### config.mk
export PLATFORM = asap7
export DESIGN_NAME = mem_access_unit
export DESIGN_NICKNAME = d
export VERILOG_FILES = /design/src/rtl/mem_access_unit.sv
export SDC_FILE = /design/constraint.sdc
export NUM_CORES = 1
export LEC_CHECK = 0
export BUFFER_PORTS_ARGS = -buffer_cell BUFx2_ASAP7_75t_R
export CAP_MARGIN = 20
export CORE_MARGIN = 1
export CORE_UTILIZATION = 35
export CORNER = TC
export CTS_CLUSTER_SIZE = 28
export DETAILED_ROUTE_END_ITERATION = 12
export HOLD_SLACK_MARGIN = 8.0
export SKIP_CTS_REPAIR_TIMING = 1
export SYNTH_ARGS = -nofsm -noshare
export SYNTH_HDL_FRONTEND = slang
export SYNTH_SLANG_ARGS = --single-unit
### constraint.sdc
# times in ps, capacitances in fF
create_clock -name clk -period 320 [get_ports clk]
set_input_delay 64 -clock clk [delete_from_list [all_inputs] [get_ports clk]]
set_output_delay 64 -clock clk [all_outputs]
set_load 10 [all_outputs]
### src/rtl/mem_access_unit.sv
// Memory access stage: one handshaked access per command level, owns IR/MDR; optional MEM_TIMEOUT_EN no-ack guard.
// Latency: done 2 cycles after command with zero-wait memory, +1 per wait cycle; backpressure: busy holds controller.
module mem_access_unit #(
  parameter int ADDR_W         = 32,
  parameter int DATA_W         = 32,
  parameter int TIMEOUT_CYCLES = 16
) (
  input  logic              clk,
  input  logic              reset,
  input  logic              mem_read,
  input  logic              mem_write,
  input  logic              i_or_d,
  input  logic [ADDR_W-1:0] pc_in,
  input  logic [ADDR_W-1:0] alu_out_in,
  input  logic [DATA_W-1:0] wdata_in,
  output logic [DATA_W-1:0] ir_out,
  output logic [DATA_W-1:0] mdr_out,
  output logic              busy,
  output logic              done,
  output logic              mem_req,
  output logic              mem_we,
  output logic [ADDR_W-1:0] mem_addr,
  output logic [DATA_W-1:0] mem_wdata,
  input  logic [DATA_W-1:0] mem_rdata,
  input  logic              mem_ack,
  output logic              timeout_err
);

  typedef enum logic [1:0] {IDLE, ACCESS, HOLD} state_t;

  state_t            state_q, state_d;
  logic [DATA_W-1:0] ir_q, ir_d, mdr_q, mdr_d, wdata_q, wdata_d;
  logic [ADDR_W-1:0] addr_q, addr_d;
  logic              we_q, we_d, tgt_q, tgt_d, done_q, done_d;
  logic              tmo_hit;

`ifdef MEM_TIMEOUT_EN
  localparam int CNT_W = $clog2(TIMEOUT_CYCLES + 1);
  logic [CNT_W-1:0] cnt_q, cnt_d;
  logic             err_q, err_d;

  // Counter is reset on ACCESS entry and fires on the last allowed ACCESS cycle.
  always_comb begin
    cnt_d   = cnt_q;
    err_d   = err_q;
    tmo_hit = 1'b0;
    if (state_q == IDLE) begin
      cnt_d = '0;
    end else if (state_q == ACCESS && !mem_ack) begin
      if (cnt_q == CNT_W'(TIMEOUT_CYCLES - 1)) begin
        tmo_hit = 1'b1;
        err_d   = 1'b1;
      end else begin
        cnt_d = cnt_q + 1'b1;
      end
    end
  end

  always_ff @(posedge clk or negedge reset) begin
    if (!reset) begin
      cnt_q <= '0;
      err_q <= 1'b0;
    end else begin
      cnt_q <= cnt_d;
      err_q <= err_d;
    end
  end

  assign timeout_err = err_q;
`else
  logic unused_tmo_cfg;
  assign unused_tmo_cfg = |TIMEOUT_CYCLES;
  assign tmo_hit        = 1'b0;
  assign timeout_err    = 1'b0;
`endif

  always_comb begin
    state_d = state_q;
    ir_d    = ir_q;
    mdr_d   = mdr_q;
    wdata_d = wdata_q;
    addr_d  = addr_q;
    we_d    = we_q;
    tgt_d   = tgt_q;
    done_d  = 1'b0;
    case (state_q)
      IDLE: begin
        if (mem_read || mem_write) begin
          // Read wins when both commands are raised together.
          we_d    = mem_write & ~mem_read;
          addr_d  = i_or_d ? alu_out_in : pc_in;
          wdata_d = wdata_in;
          tgt_d   = i_or_d;
          state_d = ACCESS;
        end
      end
      ACCESS: begin
        if (mem_ack) begin
          if (!we_q) begin
            if (tgt_q) mdr_d = mem_rdata;
            else       ir_d  = mem_rdata;
          end
          done_d  = 1'b1;
          state_d = HOLD;
        end else if (tmo_hit) begin
          done_d  = 1'b1;
          state_d = HOLD;
        end
      end
      HOLD: begin
        // Wait for the command level to drop so a held level gives one access.
        if (!(mem_read || mem_write)) state_d = IDLE;
      end
      default: state_d = IDLE;
    endcase
  end

  always_ff @(posedge clk or negedge reset) begin
    if (!reset) begin
      state_q <= IDLE;
      ir_q    <= '0;
      mdr_q   <= '0;
      wdata_q <= '0;
      addr_q  <= '0;
      we_q    <= 1'b0;
      tgt_q   <= 1'b0;
      done_q  <= 1'b0;
    end else begin
      state_q <= state_d;
      ir_q    <= ir_d;
      mdr_q   <= mdr_d;
      wdata_q <= wdata_d;
      addr_q  <= addr_d;
      we_q    <= we_d;
      tgt_q   <= tgt_d;
      done_q  <= done_d;
    end
  end

  assign mem_req   = (state_q == ACCESS);
  assign busy      = (state_q == ACCESS);
  assign done      = done_q;
  assign mem_we    = we_q;
  assign mem_addr  = addr_q;
  assign mem_wdata = wdata_q;
  assign ir_out    = ir_q;
  assign mdr_out   = mdr_q;

endmodule

### asap7_excerpts/config.mk
# Excerpt of asap7/config.mk
# A value set with ?= is a default, which the design's own settings replace.
export DONT_USE_CELLS          = *x1p*_ASAP7* *xp*_ASAP7*
export DONT_USE_CELLS          += SDF* ICG*
export MIN_ROUTING_LAYER       ?= M2
export MIN_CLK_ROUTING_LAYER   ?= M4
export MAX_ROUTING_LAYER       ?= M7
### asap7_excerpts/tech.lef
# Excerpt of asap7/lef/asap7_tech_1x_201209.lef
LAYER M1
  TYPE ROUTING ;
  DIRECTION VERTICAL ;
  PITCH 0.036 ;
  WIDTH 0.018 ;
END M1
LAYER M2
  TYPE ROUTING ;
  DIRECTION HORIZONTAL ;
  WIDTH 0.018 ;
  PITCH 0.045 0.036 ;
END M2
LAYER M3
  TYPE ROUTING ;
  DIRECTION VERTICAL ;
  PITCH 0.036 ;
  WIDTH 0.018 ;
END M3
LAYER M4
  TYPE ROUTING ;
  DIRECTION HORIZONTAL ;
  PITCH 0.048 ;
  WIDTH 0.024 ;
END M4
LAYER M5
  TYPE ROUTING ;
  DIRECTION VERTICAL ;
  PITCH 0.048 ;
  WIDTH 0.024 ;
END M5
LAYER M6
  TYPE ROUTING ;
  DIRECTION HORIZONTAL ;
  PITCH 0.064 ;
  WIDTH 0.032 ;
END M6
LAYER M7
  TYPE ROUTING ;
  DIRECTION VERTICAL ;
  PITCH 0.064 ;
  WIDTH 0.032 ;
  TYPE ROUTING ;
  DIRECTION VERTICAL ;
END M7
# Excerpt of asap7/lef/asap7sc7p5t_28_R_1x_220121a.lef
SITE asap7sc7p5t
  CLASS CORE ;
  SIZE 0.054 BY 0.270 ;
END asap7sc7p5t
### asap7_excerpts/setRC.tcl
# Excerpt of asap7/setRC.tcl
# Resistance in kohm and capacitance in fF, per um of wire. Final timing uses extracted values instead.
set_layer_rc -layer M2 -resistance 4.62311E-02 -capacitance 1.84542E-01
set_layer_rc -layer M3 -resistance 3.63251E-02 -capacitance 1.53955E-01
set_layer_rc -layer M4 -resistance 2.03083E-02 -capacitance 1.89434E-01
set_layer_rc -layer M5 -resistance 1.93005E-02 -capacitance 1.71593E-01
set_layer_rc -layer M6 -resistance 1.18619E-02 -capacitance 1.76146E-01
set_layer_rc -layer M7 -resistance 1.25311E-02 -capacitance 1.47030E-01
set_wire_rc -signal -resistance 3.23151E-02 -capacitance 1.73323E-01
set_wire_rc -clock -resistance 5.13971E-02 -capacitance 1.44549E-01
### asap7_excerpts/cells.lib
/* An excerpt, not the whole library; the values are those that the flow read. It holds, for a
   selection of cell families, the type with the most instances after synthesis (run 1). Some cells
   of the worst setup path after synthesis (run 1) are included. Delay tables are given for some
   arcs of that path, cut to the rows and columns near its slews and loads. The other tables are
   samples, cut to their first index points. Units and nominal conditions, the same in each file,
   are given once. Other cells, attributes and tables are omitted. */
/* asap7/lib/NLDM/asap7sc7p5t_INVBUF_RVT_TT_nldm_220122.lib.gz */
library (asap7sc7p5t_INVBUF_RVT_TT_nldm_211120) {
  delay_model : table_lookup;
  capacitive_load_unit (1,ff);
  leakage_power_unit : "1pW";
  time_unit : "1ps";
  voltage_unit : "1V";
  input_threshold_pct_fall : 50;
  input_threshold_pct_rise : 50;
  nom_temperature : 25;
  nom_voltage : 0.7;
  output_threshold_pct_fall : 50;
  output_threshold_pct_rise : 50;
  slew_lower_threshold_pct_fall : 10;
  slew_lower_threshold_pct_rise : 10;
  slew_upper_threshold_pct_fall : 90;
  slew_upper_threshold_pct_rise : 90;
  operating_conditions (PVT_0P7V_25C) {
    process : 1;
    temperature : 25;
    voltage : 0.7;
  }
  lu_table_template (delay_template_7x7_x1) {
    variable_1 : input_net_transition;
    variable_2 : total_output_net_capacitance;
  }
  cell (BUFx2_ASAP7_75t_R) {
    area : 0.0729;
    pin (Y) {
      direction : output;
      function : "A";
      timing () {
        related_pin : "A";
        timing_sense : positive_unate;
        timing_type : combinational;
        cell_rise (delay_template_7x7_x1) {
          index_1 ("40, 80, 160");
          index_2 ("5.76, 11.52");
          values ( \
            "37.1229, 48.6769", \
            "44.615, 56.2311", \
            "54.6971, 66.3408" \
          );
        }
      }
    }
    pin (A) {
      direction : input;
      capacitance : 0.534279;
    }
  }
  cell (INVx1_ASAP7_75t_R) {
    area : 0.04374;
    leakage_power () {
      value : 51.1588;
    }
    pin (Y) {
      direction : output;
      function : "!A";
      timing () {
        related_pin : "A";
        timing_sense : negative_unate;
        timing_type : combinational;
        cell_rise (delay_template_7x7_x1) {
          index_1 ("20, 40");
          index_2 ("1.44, 2.88");
          values ( \
            "15.2686, 21.1646", \
            "20.6986, 28.2361" \
          );
        }
      }
    }
    pin (A) {
      direction : input;
      capacitance : 0.619928;
    }
  }
}
/* asap7/lib/NLDM/asap7sc7p5t_OA_RVT_TT_nldm_211120.lib.gz */
library (asap7sc7p5t_OA_RVT_TT_nldm_211120) {
  cell (OA21x2_ASAP7_75t_R) {
    area : 0.10206;
    leakage_power () {
      value : 177.822;
    }
    pin (Y) {
      direction : output;
      function : "(A1 * B) + (A2 * B)";
    }
    pin (A1) {
      direction : input;
      capacitance : 0.554684;
    }
    pin (A2) {
      direction : input;
      capacitance : 0.584891;
    }
    pin (B) {
      direction : input;
      capacitance : 0.572654;
    }
  }
}
/* asap7/lib/NLDM/asap7sc7p5t_SEQ_RVT_TT_nldm_220123.lib */
library (asap7sc7p5t_SEQ_RVT_TT_nldm_220123) {
  lu_table_template (delay_template_7x7) {
    variable_1 : input_net_transition;
    variable_2 : total_output_net_capacitance;
  }
  power_lut_template (passive_power_template_7x1) {
    variable_1 : input_transition_time;
  }
  cell (DFFASRHQNx1_ASAP7_75t_R) {
    area : 0.37908;
    leakage_power () {
      value : 288.555;
    }
    pin (QN) {
      direction : output;
      function : "IQN";
      timing () {
        related_pin : "CLK";
        timing_sense : non_unate;
        timing_type : rising_edge;
        cell_fall (delay_template_7x7) {
          index_1 ("5, 10");
          index_2 ("1.44, 2.88, 5.76");
          values ( \
            "58.133, 67.2161, 80.6453", \
            "59.8579, 68.9454, 82.3745" \
          );
        }
      }
    }
    pin (CLK) {
      direction : input;
      capacitance : 0.462899;
      internal_power () {
        when : "(!D * !RESETN * !SETN * !QN)";
        rise_power (passive_power_template_7x1) {
          index_1 ("5, 10");
          values ( \
            "0.267014, 0.264108" \
          );
        }
      }
    }
    pin (D) {
      direction : input;
      capacitance : 0.561679;
    }
    pin (RESETN) {
      direction : input;
      capacitance : 0.73979;
    }
    pin (SETN) {
      direction : input;
      capacitance : 1.07945;
    }
    ff (IQN,IQNN) {
      clear : "!SETN";
      clocked_on : "CLK";
      next_state : "!D";
      preset : "!RESETN";
    }
  }
}
/* asap7/lib/NLDM/asap7sc7p5t_SIMPLE_RVT_TT_nldm_211120.lib.gz */
library (asap7sc7p5t_SIMPLE_RVT_TT_nldm_211120) {
  lu_table_template (delay_template_7x7_x1) {
    variable_1 : input_net_transition;
    variable_2 : total_output_net_capacitance;
  }
  cell (AND2x2_ASAP7_75t_R) {
    area : 0.08748;
    pin (Y) {
      direction : output;
      function : "(A * B)";
      timing () {
        related_pin : "B";
        timing_sense : positive_unate;
        timing_type : combinational;
        cell_rise (delay_template_7x7_x1) {
          index_1 ("20, 40");
          index_2 ("5.76, 11.52");
          values ( \
            "33.958, 45.7099", \
            "39.2134, 50.9233" \
          );
        }
      }
    }
    pin (A) {
      direction : input;
      capacitance : 0.483326;
    }
    pin (B) {
      direction : input;
      capacitance : 0.526322;
    }
  }
  cell (OR5x1_ASAP7_75t_R) {
    area : 0.11664;
    leakage_power () {
      value : 76.8221;
    }
    pin (Y) {
      direction : output;
      function : "(A) + (B) + (C) + (D) + (E)";
    }
    pin (A) {
      direction : input;
      capacitance : 0.516661;
    }
    pin (B) {
      direction : input;
      capacitance : 0.469667;
    }
    pin (C) {
      direction : input;
      capacitance : 0.468006;
    }
    pin (D) {
      direction : input;
      capacitance : 0.468636;
    }
    pin (E) {
      direction : input;
      capacitance : 0.505944;
    }
  }
}
### Yosys cells after proc, flatten, opt, wreduce, memory -nomap -nowiden

Cells that the tools add are included.

* muxes and demuxes: 7
* equal/unequal tests: 5
* bitwise gates (word level): 4
* reductions and logical operators: 6

Operator list (number)
* $mux 32: 1
* $reduce_and 4->1: 2
* $mux 2: 3
* $pmux 2 s3: 1
* $ne 2x2->1 const B: 2
* $not 1->1: 3
* $reduce_and 3->1: 1
* $eq 2x1->1 const B: 1
* $eq 2x2->1 const B: 1
* $logic_not 2->1: 1
* $mux 1: 2
* $ne 2x1->1 const B: 1
* $reduce_and 2->1: 1
* $and 1x1->1: 1
* $logic_or 1x1->1: 1

* bits in registers: 133
* output and inout bits: 133
* word-level logic and storage cells: 30

### Longest topological paths before layout

Gate-level depths: netlist (run 1).

* depth after elaboration: 3
* depth in mapped cells: 5
* gate-level depth less buffers: 3

### Least setup slack after synthesis (run 1)

Ideal clock, no wire load.

* path kind: reg-to-output
* start point: register state_q[0]
* end point: output mem_req
* buffers on the path: 1
* cell stages (with the launch flop): 4
* required time: 256.0 ps
* arrival: 181.1 ps
* path slack: 74.9 ps
* cell sequence: DFFASRHQNx1 -> INVx1 -> AND2x2 -> BUFx2

* longest elaborated chain between the ends: 1

Ends and longest elaborated chain
* start, declared: RTL line 31 `state_t state_q, state_d;`
* start signal, assigned: RTL line 129 `state_q <= state_d;`
* $eq 2x1->1
* end, declared: RTL line 20 `output logic mem_req,`

Every way passes these cells.

### Worst setup path after layout (run 1)

* start point: register state_q[0]
* end point: output mem_req

* longest elaborated chain between the ends: 1

Ends and longest elaborated chain
* $eq 2x1->1: RTL line 140 `assign mem_req = (state_q == ACCESS);`

Every way passes these cells.

### Use of the excerpt's cells after synthesis (run 1)

Instances and area
* INVx1: number 165, area 7.217 sq um
* DFFASRHQNx1: number 133, area 50.418 sq um
* OA21x2: number 65, area 6.634 sq um
* OR5x1: number 64, area 7.465 sq um
* BUFx2: number 42, area 3.062 sq um
* AND2x2: number 35, area 3.062 sq um
* types not in the excerpt (12): number 155, area 15.601 sq um
* total: number 659, area 93.458 sq um

### Slew, load and delay along the worst setup path after synthesis (run 1)

Ideal clock, no wire load.

* path kind: reg-to-output
* clock arrival at the launching flip-flop: 0.0 ps

Arc by arc
* DFFASRHQNx1: pins CLK to QN, edges rise to fall, input slew 0.0 ps, output load 2.61 fF, cell delay 63.8 ps, output arrival 63.8 ps
* INVx1: pins A to Y, edges fall to rise, input slew 36.2 ps, output load 2.02 fF, cell delay 22.6 ps, output arrival 86.3 ps
* AND2x2: pins B to Y, edges rise to rise, input slew 26.6 ps, output load 11.10 fF, cell delay 46.6 ps, output arrival 132.9 ps
* BUFx2: pins A to Y, edges rise to rise, input slew 53.3 ps, output load 10.00 fF, cell delay 48.1 ps, output arrival 181.1 ps

* arrival: 181.1 ps
* required time: 256.0 ps
* path slack: 74.9 ps

==> flow_metrics.env, run 1 <==
export IMPL_status="completed"
export IMPL_crit_buf_inv=2
export IMPL_buffer_ports_inserted=265
export IMPL_critPathArrivalTime_ps=240
export IMPL_cp_top_family="flip-flops"
export IMPL_synthTopCellsByArea="DFFASRHQNx1 54%, OR5x1 8.0%, INVx1 7.7%"
export IMPL_drt_pass1_iterations=3
export IMPL_crit_path_top_delay_cell="DFFASRHQNx1"
export IMPL_grt_max_degree=66
export IMPL_grt_pass1_vias=7022
export IMPL_period_needed_ps=304.1
export IMPL_n_antenna_cell=0
export IMPL_place_congestion=0.5516
export IMPL_worstSetupPathType="reg2out"
export IMPL_drtIter0Drc=148
export IMPL_finalNonFillerCells=1179
export IMPL_ys_types=18
export IMPL_yosys_top_cells_count="165 x INVx1, 133 x DFFASRHQNx1, 65 x OA21x2, 64 x OR5x1, 42 x BUFx2"
export IMPL_p_seq_frac=0.276
export IMPL_synth_largest_area_cell="DFFASRHQNx1"
export IMPL_syn_area_per_cell_sq_um=0.1418
export IMPL_setup_violations=0
export IMPL_ys_ff_latch=133
export IMPL_critPathLaunchType="flop"
export IMPL_critPathMaxFanout=4
export IMPL_cts_tree="built"
export IMPL_wl_m4_um=368
export IMPL_dp_hpwl_um=1762
export IMPL_p_comb_frac=0.582
export IMPL_worstPathCellList="INVx1 > AND2x2 > BUFx3"
export IMPL_synth_top_cell_area_share=0.5395
export IMPL_grt_first_pass_wirelength_um=3700
export IMPL_grt_util_all_layers=0.08541
export IMPL_vias_per_cell=6.405
export IMPL_ff_latch_area_sq_um=50.42
export IMPL_cp_required_ps=256
export IMPL_clkTransAtPathRegs_ps=15
export IMPL_drc=0
export IMPL_switching_share=0.5077
export IMPL_clkPwrFrac=0.142
export IMPL_synth_seq_area_share=0.5395
export IMPL_areaGrowthSynthToFinish_pct=34.71
export IMPL_worst_pin_slew_ps=167.8
export IMPL_setup_tns_ps=0
export IMPL_cellInternalPower_w=0.001756
export IMPL_final_net_count=1180
export IMPL_dp_cells=1143
export IMPL_p_sw_w=0.001812
export IMPL_netlist_area_sq_um=93.46
export IMPL_reg2reg_slack_ps=51
export IMPL_die_height_um=18.34
export IMPL_yosysMostFrequentCell="INVx1"
export IMPL_drt_total_wl_um=2381
export IMPL_fin_skew_ps=4.142
export IMPL_boundaryPins=267
export IMPL_final_setup_worst_slack_ps=15.88
export IMPL_vias=7551
export IMPL_coreArea_sq_um=264.2
export IMPL_multi_input_area_sq_um=31.36
export IMPL_initial_core_util=0.3538
export IMPL_p_leak_nw=84.51
export IMPL_nFillCells=1486
export IMPL_max_freq_mhz=3288
export IMPL_synth_cells=659
export IMPL_wl_m2_um=895
export IMPL_power_density_nw_per_um2=28340
export IMPL_clock_sinks=133
export IMPL_final_hold_viol_count=0
export IMPL_dieArea_sq_um=336.4
export IMPL_irDropWorstVdd_mv=10.55
export IMPL_finalCritPeriodShare=0.9504
export IMPL_ant_nets=0
export IMPL_slowest_delay_ps=67
export IMPL_final_area_sq_um=125.9
export IMPL_cts_path_max_buffers=2
export IMPL_maxCapViolCount=0
export IMPL_synthFlopType="DFFASRHQNx1"
export IMPL_async_reset_ff_frac=1.000
export IMPL_rsz0062_at_grt="no"
export IMPL_htree_levels=4
export IMPL_cts_buffers=17
export IMPL_dpl_cell_area_sq_um=120.2
export IMPL_dp_slack_ps=55.16
export IMPL_min_path_type="in2async"
export IMPL_ys_warn_count=1
export IMPL_end_kind="output pin"
export IMPL_relSlewSlack=0.4757
export IMPL_dieWidth_um=18.34
export IMPL_cts_root_buf="BUFx4"
export IMPL_layout_drive_gt1_share=0.4315
export IMPL_grt_overflow=0
export IMPL_routed_wl_m3_um=993
export IMPL_wl_per_cell_um=2.020
export IMPL_finalPower_w=0.003568
export IMPL_maxSlewViolCount=0
export IMPL_worstSkewPairLatency_ps=82
export IMPL_num_rows=60
[area by class of cell]
| cell class | count | share of cell area |
|---|---|---|
| Multi-Input combinational cell | 303 | 0.2491 |
| Sequential cell | 133 | 0.4005 |
| Clock inverter | 11 | 0.01031 |
| Tie cell | 134 | 0.04655 |
| Inverter | 166 | 0.05779 |
| Clock buffer | 21 | 0.03277 |
| Tap cell | 120 | 0.02779 |
| Timing Repair Buffer | 291 | 0.1752 |
[sequential cells by signal, indices dropped and copies added, names as in the netlist]
register / flops
mdr_out: 32
state_q: 2
ir_out: 32
mem_addr: 32
mem_wdata: 32
mem_we: 1
done: 1
tgt_q: 1
[stage by stage]
stage | util | hold WS [ps]
after floorplan | - | 42.84
after global placement | 0.4548 | 57.94
after detailed placement | 0.4548 | 57.79
after CTS | 0.4753 | -6.235
after global routing | 0.4765 | 10.12
final | 0.4765 | 13.05
[layout by cell type (no fill, tap or decap)]
cell | netlist | routed
BUFx2 | 42 | 266
INVx1 | 165 | 165
DFFASRHQNx1 | 133 | 133
TIEHIx1 | 1 | 133
OA21x2 | 65 | 65
OR5x1 | 64 | 64
AND2x2 | 35 | 35
AO21x1 | 35 | 35
AOI21x1 | 34 | 34
NAND2x1 | 33 | 33
OA211x2 | 33 | 33
BUFx10 | 0 | 19
BUFx3 | 11 | 17
BUFx6f | 2 | 6
INVx4 | 0 | 4
INVx6 | 0 | 3
AND5x1 | 2 | 2
BUFx4 | 0 | 2
BUFx8 | 0 | 2
INVx5 | 0 | 2
AND3x1 | 1 | 1
INVx2 | 1 | 1
OAI21x1 | 1 | 1
TIELOx1 | 1 | 1
INVx3 | 0 | 1
CKINVDCx5p33 | 0 | 1
[metal layers]
metal | share of wire | vias up | GRT usage
M5 | 0.051 | 0 | 0.03382
M2 | 0.38 | 4040 | 0.1910
M3 | 0.42 | 570 | 0.1460
M4 | 0.15 | 136 | 0.05709
M7 | 0 | - | 0
M1 | - | 2805 | -
M6 | 0 | 0 | 0
[power groups by stage]
| stage | registers (W) | logic (W) | clock network (W) |
|---|---|---|---|
| 3_3_place_gp | 0.000996 | 0.00208 | 0 |
| 5_1_grt | 0.000999 | 0.00215 | 0.000528 |
| 2_1_floorplan | 0.000982 | 0.00169 | 0 |
| 4_1_cts | 0.000987 | 0.00209 | 0.000512 |
| 6_report | 0.000986 | 0.00208 | 0.000507 |
| 3_5_place_dp | 0.000995 | 0.00209 | 0 |
[cell families after synthesis]
family,share of synthesized area
AO/OA/AOI/OAI,0.1886
buffers and inverters,0.1240
flip-flops,0.5395
other,0.0009360
AND/OR/NAND/NOR,0.1470
[final timing paths]
| kind | to | from | cells after the start |
|---|---|---|---|
| min | mdr_out[7]$_DFFE_PN0P_ | reset | 2 |
| min reg2reg | mem_addr[9]$_DFFE_PN0P_ | mem_addr[9]$_DFFE_PN0P_ | 1 |
| max reg2reg | mdr_out[16]$_DFFE_PN0P_ | tgt_q$_DFFE_PN0P_ | 4 |
| max in group asynchronous | ir_out[13]$_DFFE_PN0P_ | reset | 3 |
| max | mem_req | state_q[0]$_DFFE_PN0P_ | 3 |
| min in group clk | mem_wdata[8]$_DFFE_PN0P_ | wdata_in[8] | 3 |
Note: power is estimated with default switching activity, not from simulation.
==> run 2, diff against run 1 <==
- clock period: 320 -> 380 ps (I/O delays scaled with it)
==> run 2 against run 1 <==
  * Clock skew rose by 0.33 ps
  * Sequential power is 16% lower
  * Total power is 16% lower
  * Non-clock buffer count fell by 8
  * Critical path type unchanged
  * Largest cell class unchanged
==> flow_metrics.env, run 2 (same netlist as run 1, synthesis figures left out) <==
export IMPL_multi_input_area_sq_um=31.36
export IMPL_drc=0
export IMPL_dp_hpwl_um=1761
export IMPL_buffer_ports_inserted=265
export IMPL_n_antenna_cell=0
export IMPL_slowest_delay_ps=71
export IMPL_critPathLaunchType="flop"
export IMPL_cts_root_buf="BUFx4"
export IMPL_dieArea_sq_um=336.4
export IMPL_dpl_cell_area_sq_um=119.8
export IMPL_min_path_type="in2async"
export IMPL_end_kind="output pin"
export IMPL_rsz0062_at_grt="no"
export IMPL_cts_buffers=17
export IMPL_wl_per_cell_um=2.069
export IMPL_p_seq_frac=0.277
export IMPL_fin_skew_ps=4.467
export IMPL_areaGrowthSynthToFinish_pct=34.29
export IMPL_p_leak_nw=83.41
export IMPL_dieWidth_um=18.34
export IMPL_grt_overflow=0
export IMPL_relSlewSlack=0.4444
export IMPL_critPathArrivalTime_ps=252
export IMPL_status="completed"
export IMPL_wl_m2_um=919
export IMPL_die_height_um=18.34
export IMPL_num_rows=60
export IMPL_clkPwrFrac=0.140
export IMPL_cp_startpoint="state_q[0]$_DFFE_PN0P_"
export IMPL_clkTransAtPathRegs_ps=16
export IMPL_final_hold_viol_count=0
export IMPL_ant_nets=0
export IMPL_cts_path_max_buffers=2
export IMPL_critPathMaxFanout=4
export IMPL_vias=7476
export IMPL_worstSkewPairLatency_ps=83
export IMPL_finalCritPeriodShare=0.8622
export IMPL_maxSlewViolCount=0
export IMPL_cp_required_ps=304
export IMPL_vias_per_cell=6.384
export IMPL_layout_drive_gt1_share=0.4272
export IMPL_drtIter0Drc=175
export IMPL_grt_pass1_vias=6939
export IMPL_initial_core_util=0.3538
export IMPL_drt_total_wl_um=2423
export IMPL_final_net_count=1172
export IMPL_max_freq_mhz=3052
export IMPL_power_density_nw_per_um2=23880
export IMPL_setup_violations=0
export IMPL_cellInternalPower_w=0.001452
export IMPL_grt_max_degree=61
export IMPL_r2r_start="state_q[1]$_DFFE_PN0P_"
export IMPL_worst_pin_slew_ps=177.8
export IMPL_crit_path_top_delay_cell="DFFASRHQNx1"
export IMPL_cts_tree="built"
export IMPL_irDropWorstVdd_mv=9.495
export IMPL_final_area_sq_um=125.5
export IMPL_maxCapViolCount=0
export IMPL_wl_m4_um=365
export IMPL_grt_first_pass_wirelength_um=3742
export IMPL_worstSetupPathType="reg2out"
export IMPL_worstPathCellList="INVx1 > AND2x2 > BUFx2"
export IMPL_boundaryPins=267
export IMPL_clock_sinks=133
export IMPL_grt_util_all_layers=0.08643
export IMPL_place_congestion=0.5515
export IMPL_htree_levels=4
export IMPL_ff_latch_area_sq_um=50.42
export IMPL_dp_cells=1138
export IMPL_coreArea_sq_um=264.2
export IMPL_switching_share=0.5155
export IMPL_layout_common_cells="265 x BUFx2, 165 x INVx1, 133 x DFFASRHQNx1, 133 x TIEHIx1, 65 x OA21x2"
export IMPL_layout_commonest_cell="BUFx2"
export IMPL_drt_pass1_iterations=4
export IMPL_routed_wl_m3_um=1024
export IMPL_finalNonFillerCells=1171
export IMPL_p_sw_w=0.001545
export IMPL_nFillCells=1421
export IMPL_period_needed_ps=327.6
export IMPL_setup_tns_ps=0
export IMPL_p_comb_frac=0.583
==> run 2: layout make-up <==
| cell class | instances | area share |
|---|---|---|
| tie | 134 | 0.04670 |
| clock buffer | 18 | 0.02846 |
| inverter | 166 | 0.05797 |
| clock inverter | 14 | 0.01661 |
| sequential | 133 | 0.4017 |
| timing repair buffer | 283 | 0.1708 |
| multi-input combinational | 303 | 0.2499 |
| tap | 120 | 0.02788 |
==> run 2: path summary, 6_finish.rpt <==
kind                                                  to  slack, ps  cells past startpoint
worst max register to register  mem_wdata[3]$_DFFE_PN0P_         86                      4
worst min register to register   mem_addr[9]$_DFFE_PN0P_         57                      1
worst min-delay path               ir_out[2]$_DFFE_PN0P_         10                      1
max in group asynchronous       mem_addr[31]$_DFFE_PN0P_        254                      2
worst max-delay path                                busy         52                      3
min in group clk                      mem_we$_DFFE_PN0P_         19                      3
==> run 2: layer usage <==
layer	vias to the layer above	GRT usage
M1	2789	-
M7	-	0
M2	3954	0.1971
M5	2	0.03192
M3	596	0.1483
M6	0	0
M4	135	0.05526
==> run 2: stage by stage <==
| stage | hold WS [ps] | util | worst slack, ps | total power (W) |
|---|---|---|---|---|
| detailed placement | 57.89 | 0.4534 | 72.08 | 0.002598 |
| floorplan | 54.84 | - | 122.9 | 0.002252 |
| CTS | 6.068 | 0.4748 | 47.47 | 0.003015 |
| global placement | 57.85 | 0.4534 | 74.56 | 0.002593 |
| finish | 9.928 | 0.4751 | 52.36 | 0.002997 |
| global route | 11.68 | 0.4751 | 37.66 | 0.003084 |
==> run 2: power groups by stage <==
stage	Combinational (W)	Clock, W	Sequential [W]
floorplan	0.00142	0	0.000827
global placement	0.00175	0	0.000839
detailed placement	0.00176	0	0.000840
CTS	0.00176	0.000423	0.000832
global route	0.00181	0.000436	0.000840
finish	0.00175	0.000419	0.000830
==> run 2: critical path, delay by kind of cell (launching register included) <==
family / cells / cell delay [ps]
buffers and inverters: 2 / 65
and+or+nand+nor: 1 / 31
DFF: 1 / 71
